==> src/rtl/i2c_write_arbiter_pkg.sv <==
// Shared definitions for the i2c_com write arbiter: FSM encodings, word layout and helpers.
package i2c_write_arbiter_pkg;

  localparam int I2C_WORD_W = 32;
  localparam int ID_W       = 3;

  localparam logic [7:0] OV5640_DEV_ADDR = 8'h78;

  localparam int DEV_ADDR_LSB = 24;
  localparam int REG_ADDR_LSB = 8;
  localparam int DATA_LSB     = 0;

  localparam logic [1:0] ST_IDLE = 2'd0;
  localparam logic [1:0] ST_WAIT = 2'd1;
  localparam logic [1:0] ST_DONE = 2'd2;

  typedef struct packed {
    logic [7:0]  dev_addr;
    logic [15:0] reg_addr;
    logic [7:0]  data;
  } i2c_word_t;

  function automatic logic [I2C_WORD_W-1:0] pack_word(input logic [7:0]  dev_addr,
                                                      input logic [15:0] reg_addr,
                                                      input logic [7:0]  data);
    i2c_word_t w;
    w.dev_addr = dev_addr;
    w.reg_addr = reg_addr;
    w.data     = data;
    return w;
  endfunction

endpackage

==> src/rtl/i2c_write_arbiter_if.sv <==
// Bundle of requester-side and engine-side signals around the write arbiter.
interface i2c_write_arbiter_if
  import i2c_write_arbiter_pkg::*;
#(
  parameter int NUM_REQ = 2
);

  logic [NUM_REQ-1:0]            req_valid;
  logic [I2C_WORD_W*NUM_REQ-1:0] req_data;
  logic [NUM_REQ-1:0]            req_done;
  logic [NUM_REQ-1:0]            req_err;
  logic                          busy;
  logic [ID_W-1:0]               grant_id;
  logic [I2C_WORD_W-1:0]         i2c_data;
  logic                          start;
  logic                          tr_end;
  logic                          ack;

  // master is the arbiter; slave is the requesters plus the i2c_com engine
  modport master (
    input  req_valid, req_data, tr_end, ack,
    output req_done, req_err, busy, grant_id, i2c_data, start
  );

  modport slave (
    output req_valid, req_data, tr_end, ack,
    input  req_done, req_err, busy, grant_id, i2c_data, start
  );

endinterface

==> src/rtl/i2c_write_arbiter_rr_pick.sv <==
// Combinational rotate-priority picker: first valid requester after rr_ptr, modulo NUM_REQ.
module i2c_rr_pick
  import i2c_write_arbiter_pkg::*;
#(
  parameter int NUM_REQ = 2
) (
  input  logic [NUM_REQ-1:0] req_valid,
  input  logic [ID_W-1:0]    rr_ptr,
  output logic               any,
  output logic [ID_W-1:0]    winner
);

  localparam int PW = ID_W + 1;

  logic [(2**ID_W)-1:0] valid_pad;
  logic [PW-1:0]        pos;
  logic                 found;

  assign any = |req_valid;

  // Walk the requesters in order rr_ptr+1, rr_ptr+2, ...; the first hit wins.
  always_comb begin
    valid_pad = (2**ID_W)'(req_valid);
    winner    = '0;
    found     = 1'b0;
    pos       = '0;
    for (int k = 1; k <= NUM_REQ; k++) begin
      pos = {1'b0, rr_ptr} + PW'(k);
      if (pos >= PW'(NUM_REQ)) begin
        pos = pos - PW'(NUM_REQ);
      end
      if (!found && valid_pad[pos[ID_W-1:0]]) begin
        winner = pos[ID_W-1:0];
        found  = 1'b1;
      end
    end
  end

endmodule

==> src/rtl/i2c_write_arbiter.sv <==
// Round-robin arbiter sharing the single i2c_com write engine between NUM_REQ requesters.
// One 32-bit word per grant; each transfer reports NACK or timeout on req_err.
module i2c_write_arbiter
  import i2c_write_arbiter_pkg::*;
#(
  parameter int NUM_REQ     = 2,
  parameter int TIMEOUT_CYC = 4000,
  parameter int CNT_W       = 12
) (
  input logic                 clock_i2c,
  input logic                 camera_rst,
  i2c_write_arbiter_if.master bus
);

  logic [1:0]            state;
  logic [ID_W-1:0]       rr_ptr;
  logic [ID_W-1:0]       grant_id;
  logic [CNT_W-1:0]      cnt;
  logic [I2C_WORD_W-1:0] i2c_data;
  logic                  start;
  logic                  busy;
  logic [NUM_REQ-1:0]    req_done;
  logic [NUM_REQ-1:0]    req_err;
  logic                  any;
  logic [ID_W-1:0]       winner;
  logic [I2C_WORD_W-1:0] win_word;
  logic [NUM_REQ-1:0]    grant_oh;

  i2c_rr_pick #(.NUM_REQ(NUM_REQ)) u_pick (
    .req_valid (bus.req_valid),
    .rr_ptr    (rr_ptr),
    .any       (any),
    .winner    (winner)
  );

  assign grant_oh = NUM_REQ'(1) << grant_id;

  always_comb begin
    win_word = '0;
    for (int i = 0; i < NUM_REQ; i++) begin
      if (winner == ID_W'(i)) begin
        win_word = bus.req_data[I2C_WORD_W*i +: I2C_WORD_W];
      end
    end
  end

  // A stale tr_end from the previous transfer blocks new grants until it drops.
  always_ff @(posedge clock_i2c or posedge camera_rst) begin
    if (camera_rst) begin
      state    <= ST_IDLE;
      rr_ptr   <= ID_W'(NUM_REQ - 1);
      cnt      <= '0;
      i2c_data <= '0;
      start    <= 1'b0;
      busy     <= 1'b0;
      grant_id <= '0;
      req_done <= '0;
      req_err  <= '0;
    end else begin
      case (state)
        ST_IDLE: begin
          if (any && !bus.tr_end) begin
            i2c_data <= win_word;
            start    <= 1'b1;
            busy     <= 1'b1;
            grant_id <= winner;
            rr_ptr   <= winner;
            cnt      <= '0;
            state    <= ST_WAIT;
          end
        end
        ST_WAIT: begin
          if (bus.tr_end) begin
            start    <= 1'b0;
            req_done <= grant_oh;
            req_err  <= bus.ack ? grant_oh : '0;
            state    <= ST_DONE;
          end else if (cnt == CNT_W'(TIMEOUT_CYC - 1)) begin
            start    <= 1'b0;
            req_done <= grant_oh;
            req_err  <= grant_oh;
            state    <= ST_DONE;
          end else if (cnt != '1) begin
            cnt <= cnt + CNT_W'(1);
          end
        end
        ST_DONE: begin
          req_done <= '0;
          req_err  <= '0;
          busy     <= 1'b0;
          state    <= ST_IDLE;
        end
        default: begin
          state <= ST_IDLE;
        end
      endcase
    end
  end

  assign bus.i2c_data = i2c_data;
  assign bus.start    = start;
  assign bus.busy     = busy;
  assign bus.grant_id = grant_id;
  assign bus.req_done = req_done;
  assign bus.req_err  = req_err;

endmodule
==> src/flat_wrapper.sv <==
// flat-port wrapper written by rule: the top's interface ports become plain ports
module i2c_write_arbiter_flat import i2c_write_arbiter_pkg::*;
#(
  parameter int NUM_REQ     = 2,
  parameter int TIMEOUT_CYC = 4000,
  parameter int CNT_W       = 12
)
  (clock_i2c, camera_rst, bus_req_valid, bus_req_data, bus_tr_end, bus_ack, bus_req_done, bus_req_err, bus_busy, bus_grant_id, bus_i2c_data, bus_start);
  i2c_write_arbiter_if #(.NUM_REQ(NUM_REQ)) bus_i ();
  input logic clock_i2c;
  input logic camera_rst;
  input wire logic [$bits(bus_i.req_valid)-1:0] bus_req_valid;
  input wire logic [$bits(bus_i.req_data)-1:0] bus_req_data;
  input wire logic [$bits(bus_i.tr_end)-1:0] bus_tr_end;
  input wire logic [$bits(bus_i.ack)-1:0] bus_ack;
  output wire logic [$bits(bus_i.req_done)-1:0] bus_req_done;
  output wire logic [$bits(bus_i.req_err)-1:0] bus_req_err;
  output wire logic [$bits(bus_i.busy)-1:0] bus_busy;
  output wire logic [$bits(bus_i.grant_id)-1:0] bus_grant_id;
  output wire logic [$bits(bus_i.i2c_data)-1:0] bus_i2c_data;
  output wire logic [$bits(bus_i.start)-1:0] bus_start;
  assign bus_i.req_valid = bus_req_valid;
  assign bus_i.req_data = bus_req_data;
  assign bus_i.tr_end = bus_tr_end;
  assign bus_i.ack = bus_ack;
  assign bus_req_done = bus_i.req_done;
  assign bus_req_err = bus_i.req_err;
  assign bus_busy = bus_i.busy;
  assign bus_grant_id = bus_i.grant_id;
  assign bus_i2c_data = bus_i.i2c_data;
  assign bus_start = bus_i.start;
  i2c_write_arbiter #(.NUM_REQ(NUM_REQ), .TIMEOUT_CYC(TIMEOUT_CYC), .CNT_W(CNT_W)) u_core (.clock_i2c(clock_i2c), .camera_rst(camera_rst), .bus(bus_i));
endmodule
==> config.mk <==
export PLATFORM = asap7
export DESIGN_NAME = i2c_write_arbiter_flat
export DESIGN_NICKNAME = d
export VERILOG_FILES = /design/src/rtl/i2c_write_arbiter_pkg.sv /design/src/rtl/i2c_write_arbiter_if.sv /design/src/rtl/i2c_write_arbiter_rr_pick.sv /design/src/rtl/i2c_write_arbiter.sv /design/src/flat_wrapper.sv
export SDC_FILE = /design/constraint.sdc
export NUM_CORES = 1
export LEC_CHECK = 0
export ABC_AREA = 1
export ABC_CLOCK_PERIOD_IN_PS = 250
export BUFFER_PORTS_ARGS = -buffer_cell BUFx4_ASAP7_75t_R
export CAP_MARGIN = 10
export CORE_UTILIZATION = 46
export CORNER = BC
export CTS_CLUSTER_DIAMETER = 25
export DETAILED_ROUTE_END_ITERATION = 6
export PLACE_DENSITY = 0.7
export SYNTH_ARGS = -nofsm -noshare
export SYNTH_HDL_FRONTEND = slang
export SYNTH_SLANG_ARGS = --single-unit
==> constraint.sdc <==
# times in ps, capacitances in fF
create_clock -name clock_i2c -period 250 [get_ports clock_i2c]
set_input_delay 50 -clock clock_i2c [delete_from_list [all_inputs] [get_ports clock_i2c]]
set_output_delay 50 -clock clock_i2c [all_outputs]
set_load 1 [all_outputs]
# Word-level counts from Yosys, hierarchy flattened
# Index checks and enable logic that the tools add are counted.
[classes]
n_addsub = 5
n_lt_le_gt_ge = 4
n_eq_ne = 10
n_shift = 1
mux = 31
n_reduce_logical = 16
[op_table]
columns = ["cell", "n"]
rows = [
  ["$mux W32", 2],
  ["$mux W12", 4],
  ["$pmux W12 S2", 1],
  ["$mux W2", 7],
  ["$add A12 B1 Y12 const B", 1],
  ["$eq A12 B12 Y1 const B", 1],
  ["$mux W3", 4],
  ["$ne A12 B12 Y1 const B", 1],
  ["$pmux W2 S2", 3],
  ["$ge A4 B2 Y1 const B", 2],
  ["$lt A3 B4 Y1 const B", 2],
  ["$reduce_and A2 Y1", 4],
  ["$bmux W1 S3", 2],
  ["$mux W1", 6],
  ["$reduce_bool A2 Y1", 3],
  ["$sub A3 B2 Y3 const B", 2],
  ["$reduce_and A5 Y1", 1],
  ["$add A3 B1 Y4 const B", 1],
  ["$add A3 B2 Y4 const B", 1],
  ["$ne A2 B1 Y1 const B", 2],
  ["$ne A2 B2 Y1 const B", 2],
  ["$pmux W1 S2", 2],
  ["$eq A3 B1 Y1 const B", 1],
  ["$logic_not A3 Y1", 1],
  ["9 further kinds", 11],
]
[totals]
reg_bits = 58
input_bits = 70
output_inout_bits = 41
elab_cells = 76

# Longest topological paths before layout
# Gate-level depths: netlist (run 1).
[depth]
word_depth = 12
mapped_depth = 9
ltp_nobuf = 8

# Hierarchy
# Synthesis (run 1) repeated with hierarchy kept, for this count alone.
[unflattened]
cells_unflattened = 373
hier_area_um2 = 49.485
[modules_own_cells]
columns = ["module", "n_inst", "cells_each", "area_each_um2", "seq_area_each_um2"]
rows = [
  ["i2c_write_arbiter", 1, 363, 48.712, 21.228],
  ["i2c_rr_pick", 1, 10, 0.773, 0.000],
]

# Least setup slack after synthesis (run 1)
# No wires, ideal clock.
[synth_path]
path_type = "reg2reg"
start = "register u_core.cnt[0]"
end = "register u_core.cnt[6]"
setup_time_ps = 15.0
arrival_ps = 187.4
required_ps = 235.0
slack_ps = 47.6
stages_incl_launch_ff = 9
n_path_buf = 1
period_less_slack_ps = 202.4
path_cell_list = "DFFASRHQNx1 -> NOR2x2 -> AND2x4 -> NAND2x1 -> OAI21x1 -> OAI21x1 -> BUFx12f -> NAND2x2 -> NAND2x2"
[synth_via]
elab_chain_cells = 5
elab_cells_between_ends = 10
cone_classes = "add/sub: 1; eq/ne: 4; mux: 4; reduce/logical: 1"
[synth_rtl]
columns = ["item", "line", "text"]
rows = [
  ["start, declared", "i2c_write_arbiter.sv:18", "logic [CNT_W-1:0] cnt;"],
  ["start signal, assigned", "i2c_write_arbiter.sv:84", "cnt <= cnt + CNT_W'(1);"],
  ["$add A12 B1 Y12", "i2c_write_arbiter.sv:84", ""],
  ["$mux W12", "i2c_write_arbiter.sv:83", "end else if (cnt != '1) begin"],
  ["$mux W12", "i2c_write_arbiter.sv:78", "end else if (cnt == CNT_W'(TIMEOUT_CYC - 1)) begin"],
  ["$mux W12", "i2c_write_arbiter.sv:73", "if (bus.tr_end) begin"],
  ["$pmux W12 S2", "i2c_write_arbiter.sv:60", "case (state)"],
]
# Parallel ways exist; a longest one is shown, timed or not. The select of a mux whose other input is x is not followed.
# A chain may end at the register's enable or synchronous reset.

# Worst setup path in the final report (run 1)
# Ends and elaborated chain as after synthesis.

==> metrics.md, run 1 <==
| Metric | Value |
|---|---|
| Hold EP | `u_core.bus.i2c_data[29]` |
| Worst path arrival time | `246 ps` |
| First-pass GRT wire length | `1.784 mm` |
| Fill cell count | `606` |
| Hold Startpoint | `bus_req_data[61]` |
| R2R cell count | `7` |
| Final setup vio count | `0` |
| Routed len/inst | `1.759 µm` |
| GP Congestion | `0.5301` |
| Die X | `12.48 µm` |
| Clock-pin transition on the worst setup and hold timing paths | `36 ps` |
| Antenna-violating nets left | `0` |
| Fmax | `4652 MHz` |
| Buf+Inv Stages, Crit Path | `1` |
| Commonest non-fill, non-tap cells in the layout | `BUFx4 (108), INVx1 (92), DFFASRHQNx1 (54), TIEHIx1 (54), NOR2x1 (48)` |
| Hold WC Path Type | `primary input to flip-flop` |
| Setup TNS | `0 ps` |
| Setup crit end kind | `flip-flop` |
| Asr flop ratio synth | `100.0%` |
| Least-Margin Pin Slew | `111.1 ps` |
| Share of post-route cells with drive strength above 1 | `29.58%` |
| # nets final | `620` |
| Yosys cell types | `28` |
| Worst path cell trace | `NOR3x1 -> NAND2x1 -> NOR3x1 -> OAI21x1 -> BUFx3 -> NAND2x2 -> NAND2x2` |
| Commonest non-fill, non-tap cell in the layout | `BUFx4` |
| Area growth, synth to finish | `31.40%` |
| # rows | `38` |
| CTS tree | `built` |
| Leak Pwr | `31.06 nW` |
| Via density | `6.118` |
| Post-Route WL | `1.103 mm` |
| Launch point of the critical path | `u_core.cnt[0]` |
| Register area share after synthesis | `40.52%` |
| Worst-Skew Late Latency | `44 ps` |
| Reg2reg setup slack | `35 ps` |
| Vias post-DR | `3,836` |
| CP max FO | `12` |
| Status | `complete, no violations` |
| CTS sink count | `54` |
| Diodes inserted | `0` |
| Number of warnings issued by yosys | `1` |
| Top cell family by delay on the critical path | `simple AND/OR/NAND/NOR gates` |
| Most used routing layer | `M2` |
| Max Cap Viol | `0` |
| All-layer global routing usage | `8.929%` |
| Die height | `12.48 µm` |
| CTS Root Cell | `BUFx2` |
| GR Util M2 | `22.26%` |
| Kind of critical path | `flip-flop to flip-flop` |
| Largest net degree at the start of global routing | `37` |
| RR Endpoint | `u_core.cnt[6]` |
| GR M4 Demand/Resource | `2.592%` |
| Iter 0 DRT Violations | `106` |
| Port buffer count | `108` |
| Startpoint Class | `flip-flop` |
| Core box area | `106.9 µm²` |
| Commonest register cell after synthesis | `DFFASRHQNx1` |
| Reg-to-reg startpoint | `u_core.cnt[0]` |
| Final instance area | `66.38 µm²` |
| DRC viols | `0` |
| Drt pass-1 iters | `2` |
| Crit share post-route | `85.99%` |
| Peak supply drop | `0.009155 V` |
| Synth Cell Area | `50.52 µm²` |
| CP peak stage delay | `64 ps` |
| Synth Instances | `388` |
| Clk buf depth | `2` |
| Final Slew Violations | `0` |
| Num CTS Buffers | `5` |
| Power per Cell Area | `23,990 nW/µm²` |
| #FFs+latches synth | `54` |
| HPWL Detailed | `869.7 µm` |
| Overflow left after global routing | `0` |
| RSZ-0062 raised after global routing | `no` |
| CP required | `281 ps` |
| Slowest cell on the critical path | `DFFASRHQNx1` |
| Number of hold violations in the final report | `0` |
| Initial core utilization | `47.25%` |
| Skew final | `4.239 ps` |
| DP Area | `65.57 µm²` |
| Min cycle time layout | `215.0 ps` |
| Io pins | `111` |
| Hold_buf cts | `0` |
| Post_cts resized | `0` |
| Vias in the first global route | `3,621` |
| Syn avg cell area | `0.1302 µm²` |
| CTS H-tree depth | `2` |
| GR Layer Usage M3 | `16.56%` |
| Worst Hold Depth | `3` |
| Die ar. | `155.7 µm²` |
| Post-CTS Setup Inserts | `0` |
| Slew HR | `65.28%` |
==> power breakdown <==
part	internal, mW	total, mW	leakage [nW]	switching, mW
Combinational	0.418	0.821	24.4	0.403
Sequential	0.485	0.596	6.04	0.112
Clock	0.0675	0.175	0.603	0.108
==> final cells by class <==
| cell class | instances | area, µm² | area share [%] |
|---|---|---|---|
| clock inverter | 1 | 0.1021 | 0.1537 |
| tap | 76 | 2.216 | 3.338 |
| inverter | 96 | 4.287 | 6.457 |
| multi-input combinational | 217 | 24.01 | 36.17 |
| sequential | 54 | 20.47 | 30.84 |
| clock buffer | 7 | 0.7144 | 1.076 |
| tie | 56 | 2.449 | 3.690 |
| timing repair buffer | 120 | 12.13 | 18.27 |
==> kinds of logic (layout without fill, tap and decap cells) <==
kind of cell / count (synthesis) / count (layout) / share of synthesized area (%)
flip-flops: 54 / 54 / 40.52
AO/OA/AOI/OAI: 103 / 103 / 23.38
other: 2 / 56 / 0.1732
buffers and inverters: 115 / 224 / 11.80
AND/OR/NAND/NOR: 114 / 114 / 24.13
==> worst min-delay path, stage by stage <==
cell and delay [ps]:
BUFx4 16, NOR2x1 8, OAI22x1 6
==> state kept, by name (all words and copies together) (netlist names) <==
register and count:
u_core.cnt 12, u_core.bus.start 1, u_core.state 2, u_core.bus.req_err 2
u_core.bus.grant_id 1, u_core.rr_ptr 1, u_core.bus.i2c_data 32, u_core.bus.busy 1
u_core.bus.req_done 2
==> metrics by stage <==
| step | utilization, % | power, mW | worst slack (ps) | instances | hold WS [ps] |
|---|---|---|---|---|---|
| CTS | 62.08 | 1.604 | 34.69 | 627 | 17.20 |
| global placement | 61.32 | 1.424 | 38.30 | 619 | 38.34 |
| global route | 62.08 | 1.657 | 23.91 | 627 | 14.19 |
| finish | 62.08 | 1.592 | 35.04 | 627 | 19.30 |
| detailed placement | 61.32 | 1.431 | 36.87 | 619 | 38.38 |
| floorplan | - | 1.142 | 47.62 | 442 | 36.98 |
==> cells in the mapped netlist (4+ instances only) <==
cell,n,area (µm²)
NOR2x1,48,4.199
OAI22x1,32,4.666
AND3x1,7,0.6124
NOR2x2,4,0.5832
NOR3x1,6,0.9623
AO21x1,38,3.324
NAND2x2,18,2.624
INVx1,92,4.024
DFFASRHQNx1,54,20.47
OAI21x1,24,2.799
AOI21x1,6,0.6998
NAND2x1,23,2.012
BUFx2,15,1.094
==> metal layers <==
layer | wire, µm | share of wire [%]
M2 | 423 | 38
M3 | 492 | 45
M4 | 130 | 12
M5 | 57 | 5.2
M6 | 0 | 0
M7 | 0 | 0
==> worst max-delay path by stage <==
stage                              end  slack, ps  cells past startpoint
6_report                 u_core.cnt[6]         35                      7
5_1_grt                  u_core.cnt[6]         24                      7
4_1_cts                  u_core.cnt[6]         35                      7
3_3_place_gp   u_core.bus.i2c_data[28]         38                      8
3_5_place_dp   u_core.bus.i2c_data[10]         37                      8
2_1_floorplan            u_core.cnt[6]         48                      8
No activity file was read; power rests on OpenSTA's default activity.
==> run 2: changes to the inputs <==
--- a/config.mk
+++ b/config.mk
@@ -11,3 +11,3 @@
 export CAP_MARGIN = 10
-export CORE_UTILIZATION = 46
+export CORE_UTILIZATION = 40
 export CORNER = BC
@@ -15,3 +15,4 @@
 export DETAILED_ROUTE_END_ITERATION = 6
-export PLACE_DENSITY = 0.7
+export PLACE_DENSITY = 0.63
+export RECOVER_POWER = 100
 export SYNTH_ARGS = -nofsm -noshare
==> constraint.sdc (replaced) <==
# times in ps, capacitances in fF
create_clock -name clock_i2c -period 250 [get_ports clock_i2c]
set_input_delay 0 -clock clock_i2c [delete_from_list [all_inputs] [get_ports clock_i2c]]
set_output_delay 0 -clock clock_i2c [all_outputs]
set_load 1 [all_outputs]
==> run 2 against run 1 <==
Register-to-register slack worse by 13 ps. Total power is 11% higher. Worst setup slack worse by 13 ps. Utilization is 1.3 points higher. Critical endpoint is now u_core.bus.i2c_data[25].
==> metrics.md, run 2 (synthesis results as in run 1) <==
| Metric | Value |
|---|---|
| Share of post-route cells with drive strength above 1 | `45.59% (+16 points)` |
| Biggest register | `u_core.bus.i2c_data` |
| R2R cell count | `7 (unchanged)` |
| Diodes inserted | `0 (unchanged)` |
| Number of hold violations in the final report | `0 (unchanged)` |
| Post-Route WL | `1.272 mm (+15%)` |
| Fill cell count | `640 (+5.6%)` |
| Port buffer count | `108 (unchanged)` |
| Largest net degree at the start of global routing | `35 (-5.4%)` |
| Reg2reg setup slack | `22 ps (-13 ps)` |
| Pre-CTS setup slack | `44.13 ps (+7.264 ps)` |
| Min cycle time layout | `227.8 ps (+12.83 ps)` |
| Post-layout util | `63.34% (+1.3 points)` |
| Hold Startpoint | `bus_req_valid[0]` |
| Leak Pwr | `38.05 nW (+23%)` |
| Slew HR | `65.41% (+0.13 points)` |
| Peak supply drop | `0.01232 V (+35%)` |
| Least-Margin Pin Slew | `110.7 ps (-0.4253 ps)` |
| M2 WL | `500 µm (+18%)` |
| CP max FO | `20 (+8)` |
| Commonest non-fill, non-tap cells in the layout | `BUFx2 (173), BUFx4 (113), INVx1 (92)` |
| Overflow left after global routing | `0 (unchanged)` |
| RSZ-0062 raised after global routing | `no` |
| Drt pass-1 iters | `2 (unchanged)` |
| Area growth, synth to finish | `55.15%` |
| Reg-to-reg startpoint | `u_core.state[1]` |
| Top flop regs | `u_core.bus.i2c_data: 32 flops, u_core.cnt: 12 flops` |
| Worst path arrival time | `270 ps (+23 ps)` |
| Routed len/inst | `1.596 µm (-9.3%)` |
| Post_cts resized | `0 (unchanged)` |
| Commonest non-fill, non-tap cell in the layout | `BUFx2` |
| Clock-pin transition on the worst setup and hold timing paths | `24 ps (-12 ps)` |
| CTS tree | `built` |
| Max Cap Viol | `0 (unchanged)` |
| Status | `complete, no violations` |
| Finished Layout Cells | `797 (+27%)` |
| Max reg flops | `32 (unchanged)` |
| Final setup vio count | `0 (unchanged)` |
| Die X | `13.24 µm (+6.1%)` |
| Hold WC Path Type | `primary input to flip-flop` |
| First-pass GRT wire length | `2.009 mm (+13%)` |
| GP Congestion | `0.5011 (-5.5%)` |
| Skew final | `3.700 ps (-0.5390 ps)` |
| Antenna-violating nets left | `0 (unchanged)` |
| # nets final | `784 (+26%)` |
| CP required | `292 ps (+10 ps)` |
| Initial core utilization | `40.83% (-6.4 points)` |
| Hold EP | `u_core.cnt[11]` |
| Via density | `5.716 (-6.6%)` |
| Vias in the first global route | `4,216 (+16%)` |
| Kind of critical path | `flip-flop to flip-flop` |
| Core box area | `123.7 µm² (+16%)` |
| CTS sink count | `54 (unchanged)` |
| Routed wl M3 | `602 µm (+22%)` |
| Cells after DPL | `623 (+0.65%)` |
| Power per Cell Area | `22,560 nW/µm² (-5.9%)` |
| All-layer global routing usage | `8.588% (-0.34 points)` |
| M4 wire length | `124 µm (-4.6%)` |
| Crit share post-route | `91.12% (+5.1 points)` |
| CTS Root Cell | `BUFx4` |
| CTS H-tree depth | `2 (unchanged)` |
| Worst-Skew Late Latency | `45 ps (about the same)` |
| Setup crit end kind | `flip-flop` |
| Io pins | `111 (unchanged)` |
| Worst Hold Depth | `5 (+2)` |
| Final worst slack | `22.21 ps (-12.83 ps)` |
| Iter 0 DRT Violations | `20 (-81%)` |
| Total chip power | `1.769 mW (+11%)` |
| DRC viols | `0 (unchanged)` |
| Startpoint Class | `flip-flop` |
| Num CTS Buffers | `5 (unchanged)` |
| HPWL Detailed | `861 µm (-1.0%)` |
| # rows | `41 (+7.9%)` |
| Final Slew Violations | `0 (unchanged)` |
| Vias post-DR | `4,556 (+19%)` |
| Die ar. | `175.2 µm² (+13%)` |
| RR Endpoint | `u_core.bus.i2c_data[25]` |
| Setup TNS | `0 ps (unchanged)` |
| Die height | `13.24 µm (+6.1%)` |
| Clk buf depth | `2 (unchanged)` |
| Fmax | `4390 MHz (-5.6%)` |
run 2: cell count changes in the layout (fill, tap and decap cells not counted), sizes merged:
| cell | change |
|---|---|
| BUF | +164 |
run 2: how the worst max path moves through the flow:
stage	slack [ps]	endpoint	startpoint	cells after the start
after floorplan	48	u_core.cnt[6]	u_core.cnt[0]	8
after global placement	44	u_core.cnt[3]	u_core.cnt[0]	7
after detailed placement	44	u_core.cnt[2]	u_core.cnt[0]	7
after CTS	35	u_core.bus.i2c_data[30]	u_core.state[1]	7
after global routing	14	u_core.bus.i2c_data[21]	u_core.state[1]	7
final	22	u_core.bus.i2c_data[25]	u_core.state[1]	7
run 2: through the flow:
stage | hold WS (ps) | cell area (µm²)
after floorplan | 1.989 | 52.88
after global placement | 19.99 | 65.74
after detailed placement | 20.29 | 65.74
after CTS | -19.45 | 75.80
after global routing | 0.6536 | 78.38
final | 0.9216 | 78.38
run 2: final cells by class:
cell class | count | area, µm² | area share [%]
inverter | 96 | 4.287 | 5.469
timing repair buffer | 284 | 24.10 | 30.75
multi-input combinational | 217 | 23.95 | 30.56
tap | 82 | 2.391 | 3.051
clock inverter | 1 | 0.07290 | 0.09301
sequential | 54 | 20.47 | 26.12
clock buffer | 7 | 0.6561 | 0.8371
tie | 56 | 2.449 | 3.125
run 2: where the power goes:
group / switching, mW / internal (mW)
logic: 0.454 / 0.552
clock network: 0.104 / 0.0609
registers: 0.112 / 0.485
total: 0.671 / 1.10
run 2: routing by layer:
metal	up-vias	share of wire [%]	track usage, %
M6	0	0	0
M4	52	9.7	2.249
M3	264	47	16.83
M5	0	3.5	2.075
M1	1795	-	-
M2	2445	39	20.95
M7	-	0	0
run 2: what timing repair did:
action / in CTS / in global routing
setup endpoints to repair: 0 / 0
setup buffers: 0 / 0
hold endpoints to repair: 48 / 48
hold buffers: 128 / 38
run 2: worst max-delay path, stage by stage (launching register included):
cell and delay [ps]:
DFFASRHQNx1 62, NAND2x1 23, NOR2x2 21, INVx3 23
BUFx2 42, AO21x1 21, OAI22x1 9, BUFx2 17
==> run 3: changes to the inputs <==
==> constraint.sdc (replaced) <==
# times in ps, capacitances in fF
create_clock -name clock_i2c -period 250 [get_ports clock_i2c]
set_input_delay 50 -clock clock_i2c [delete_from_list [all_inputs] [get_ports clock_i2c]]
set_output_delay 50 -clock clock_i2c [all_outputs]
set_load 1 [all_outputs]
==> run 3 against run 2 <==
Global-route usage decreased by 0.89 points. Clock power barely moved. Largest cell class is now multi-input combinational cells. Via count down 18%. Cell area shrank 16%. Final cell count shrank 21%. Utilization down 9.9 points. Register-to-register slack improved by 5 ps. Die area unchanged. First-iteration DRC count rose to 3.1 times the previous value. Critical path depth rose by 1. Sequential power fell by 0.8%. Worst hold slack gained 19 ps.
==> metrics.md, run 3 (synthesis results as in run 1) <==
| Metric | Value |
|---|---|
| Status | `complete, no violations` |
| Die ar. | `175.2 µm² (unchanged)` |
| Peak supply drop | `0.01075 V (-13%)` |
| Crit share post-route | `89.29% (-1.8 points)` |
| DP Area | `65.65 µm² (-0.13%)` |
| Setup crit end kind | `flip-flop` |
| Hold Startpoint | `bus_req_data[56]` |
| Pre-CTS setup slack | `31.14 ps (-12.99 ps)` |
| Io pins | `111 (unchanged)` |
| CTS tree | `built` |
| Leak Pwr | `30.74 nW (-19%)` |
| Drt pass-1 iters | `3 (+1)` |
| Vias post-DR | `3,749 (-18%)` |
| Port buffer count | `108 (unchanged)` |
| Slowest cell on the critical path | `DFFASRHQNx1` |
| M2 WL | `454 µm (-9.2%)` |
| Clock-pin transition on the worst setup and hold timing paths | `24 ps (about the same)` |
| RR Endpoint | `u_core.cnt[4]` |
| Worst-Skew Late Latency | `46 ps (about the same)` |
| CP max FO | `12 (-40%)` |
| Reg2reg setup slack | `27 ps (+5 ps)` |
| Antenna-violating nets left | `0 (unchanged)` |
| Die height | `13.24 µm (unchanged)` |
| Overflow left after global routing | `0 (unchanged)` |
| CTS Root Cell | `BUFx4` |
| # nets final | `617 (-21%)` |
| Post_cts resized | `0 (unchanged)` |
| Slew HR | `65.13% (-0.28 points)` |
| Iter 0 DRT Violations | `61 (+200%)` |
| Vias in the first global route | `3,623 (-14%)` |
| Hold WC Path Type | `primary input to flip-flop` |
| CP required | `293 ps (+2 ps)` |
| Post-CTS Setup Inserts | `0 (unchanged)` |
| Fmax | `4480 MHz (+2.0%)` |
| All-layer global routing usage | `7.702% (-0.89 points)` |
| Power per Cell Area | `23,830 nW/µm² (+5.6%)` |
| Area growth, synth to finish | `30.97%` |
| Post-Route WL | `1.085 mm (-15%)` |
| Final instance area | `66.16 µm² (-16%)` |
| HPWL Detailed | `821.8 µm (-4.6%)` |
| Clk buf depth | `2 (unchanged)` |
| GP Congestion | `0.4988 (-0.46%)` |
| Worst Hold Depth | `3 (-2)` |
| First-pass GRT wire length | `1.780 mm (-11%)` |
| CP peak stage delay | `58 ps (-5 ps)` |
| Num CTS Buffers | `5 (unchanged)` |
| RSZ-0062 raised after global routing | `no` |
| Number of hold violations in the final report | `0 (unchanged)` |
| M4 wire length | `96 µm (-23%)` |
| Skew final | `4.907 ps (+1.207 ps)` |
| Hold_buf cts | `0 (-100%)` |
| Startpoint Class | `flip-flop` |
| # rows | `41 (unchanged)` |
| Final Slew Violations | `0 (unchanged)` |
| Min cycle time layout | `223.2 ps (-4.562 ps)` |
| Hold EP | `u_core.bus.i2c_data[24]` |
| Commonest non-fill, non-tap cells in the layout | `BUFx4 (113), INVx1 (93), DFFASRHQNx1 (54), TIEHIx1 (54), NOR2x1 (50)` |
| Max Cap Viol | `0 (unchanged)` |
| Max reg flops | `32 (unchanged)` |
| Worst path cell trace | `INVx1 -> NOR2x1 -> NAND2x1 -> NOR2x1 -> AOI21x1 -> NOR2x1 -> OAI21x1 -> NAND2x2` |
| CTS H-tree depth | `2 (unchanged)` |
| Least-Margin Pin Slew | `111.6 ps (+0.8876 ps)` |
| Largest net degree at the start of global routing | `33 (-5.7%)` |
| Post-layout util | `53.47% (-9.9 points)` |
| Reg-to-reg startpoint | `u_core.cnt[6]` |
| Biggest register | `u_core.bus.i2c_data` |
| Total chip power | `1.576 mW (-11%)` |
| Share of post-route cells with drive strength above 1 | `28.65% (-17 points)` |
| Via density | `5.951 (+4.1%)` |
| R2R cell count | `8 (+1)` |
| Diodes inserted | `0 (unchanged)` |
| Initial core utilization | `40.83% (unchanged)` |
| Kind of critical path | `flip-flop to flip-flop` |
| Cells after DPL | `622 (-0.16%)` |
| Setup TNS | `0 ps (unchanged)` |
| Top flop regs | `u_core.bus.i2c_data: 32 flops, u_core.cnt: 12 flops` |
| Most frequent CP cell | `NOR2x1` |
| Finished Layout Cells | `630 (-21%)` |
| Core box area | `123.7 µm² (unchanged)` |
| Die X | `13.24 µm (unchanged)` |
| CTS sink count | `54 (unchanged)` |
| Routed len/inst | `1.722 µm (+7.9%)` |
| Routed wl M3 | `493 µm (-18%)` |
| Final worst slack | `26.77 ps (+4.562 ps)` |
| Worst path arrival time | `267 ps (-3 ps)` |
| Worst hold slack | `19.44 ps (+18.52 ps)` |
| Final setup vio count | `0 (unchanged)` |
| Commonest non-fill, non-tap cell in the layout | `BUFx4` |
| DRC viols | `0 (unchanged)` |
==> run 3: changes by cell type in the layout (fill, tap and decap cells not counted) <==
cell    delta
INVx1      +1
NOR2x1     +1
INVx2      -1
INVx4      +1
BUFx2    -169
BUFx3      +1
NOR2x2     -1
==> run 3: worst max-delay path, delay by kind of cell (launching register included) <==
kind | cells | cell delay [ps]
compound gates | 2 | 44
simple gates | 5 | 90
buf+inv | 1 | 27
flops | 1 | 58
==> run 3: per-layer routing <==
layer	up-vias	part of all wire, %	track usage [%]
M1	1461	-	-
M2	2035	42	18.99
M3	203	45	14.53
M4	50	8.8	2.271
M5	0	3.8	2.145
M6	0	0	0
M7	-	0	0
==> run 3: worst max-delay path by stage <==
stage                         start             to  slack, ps  cells after the start
finish                u_core.cnt[6]  u_core.cnt[4]         27                      8
global route          u_core.cnt[6]  u_core.cnt[4]         18                      8
CTS                 u_core.state[1]  u_core.cnt[9]         37                      7
detailed placement       bus_tr_end  u_core.cnt[3]         31                      9
global placement         bus_tr_end  u_core.cnt[7]         34                      9
floorplan             u_core.cnt[0]  u_core.cnt[6]         48                      8
==> run 3: final cells by class <==
| type | count | area (µm²) |
|---|---|---|
| clock buffers | 6 | 0.5832 |
| clock inverters | 2 | 0.1604 |
| fillers | 654 | 57.58 |
| inverters | 96 | 4.272 |
| multi-input cells | 217 | 23.90 |
| flip-flops and latches | 54 | 20.47 |
| well taps | 82 | 2.391 |
| tie cells | 56 | 2.449 |
| repair buffers | 117 | 11.94 |
==> run 3: power by group <==
group          internal (mW)  switching [mW]
Combinational          0.416           0.403
Clock                 0.0584           0.108
Sequential             0.484           0.108
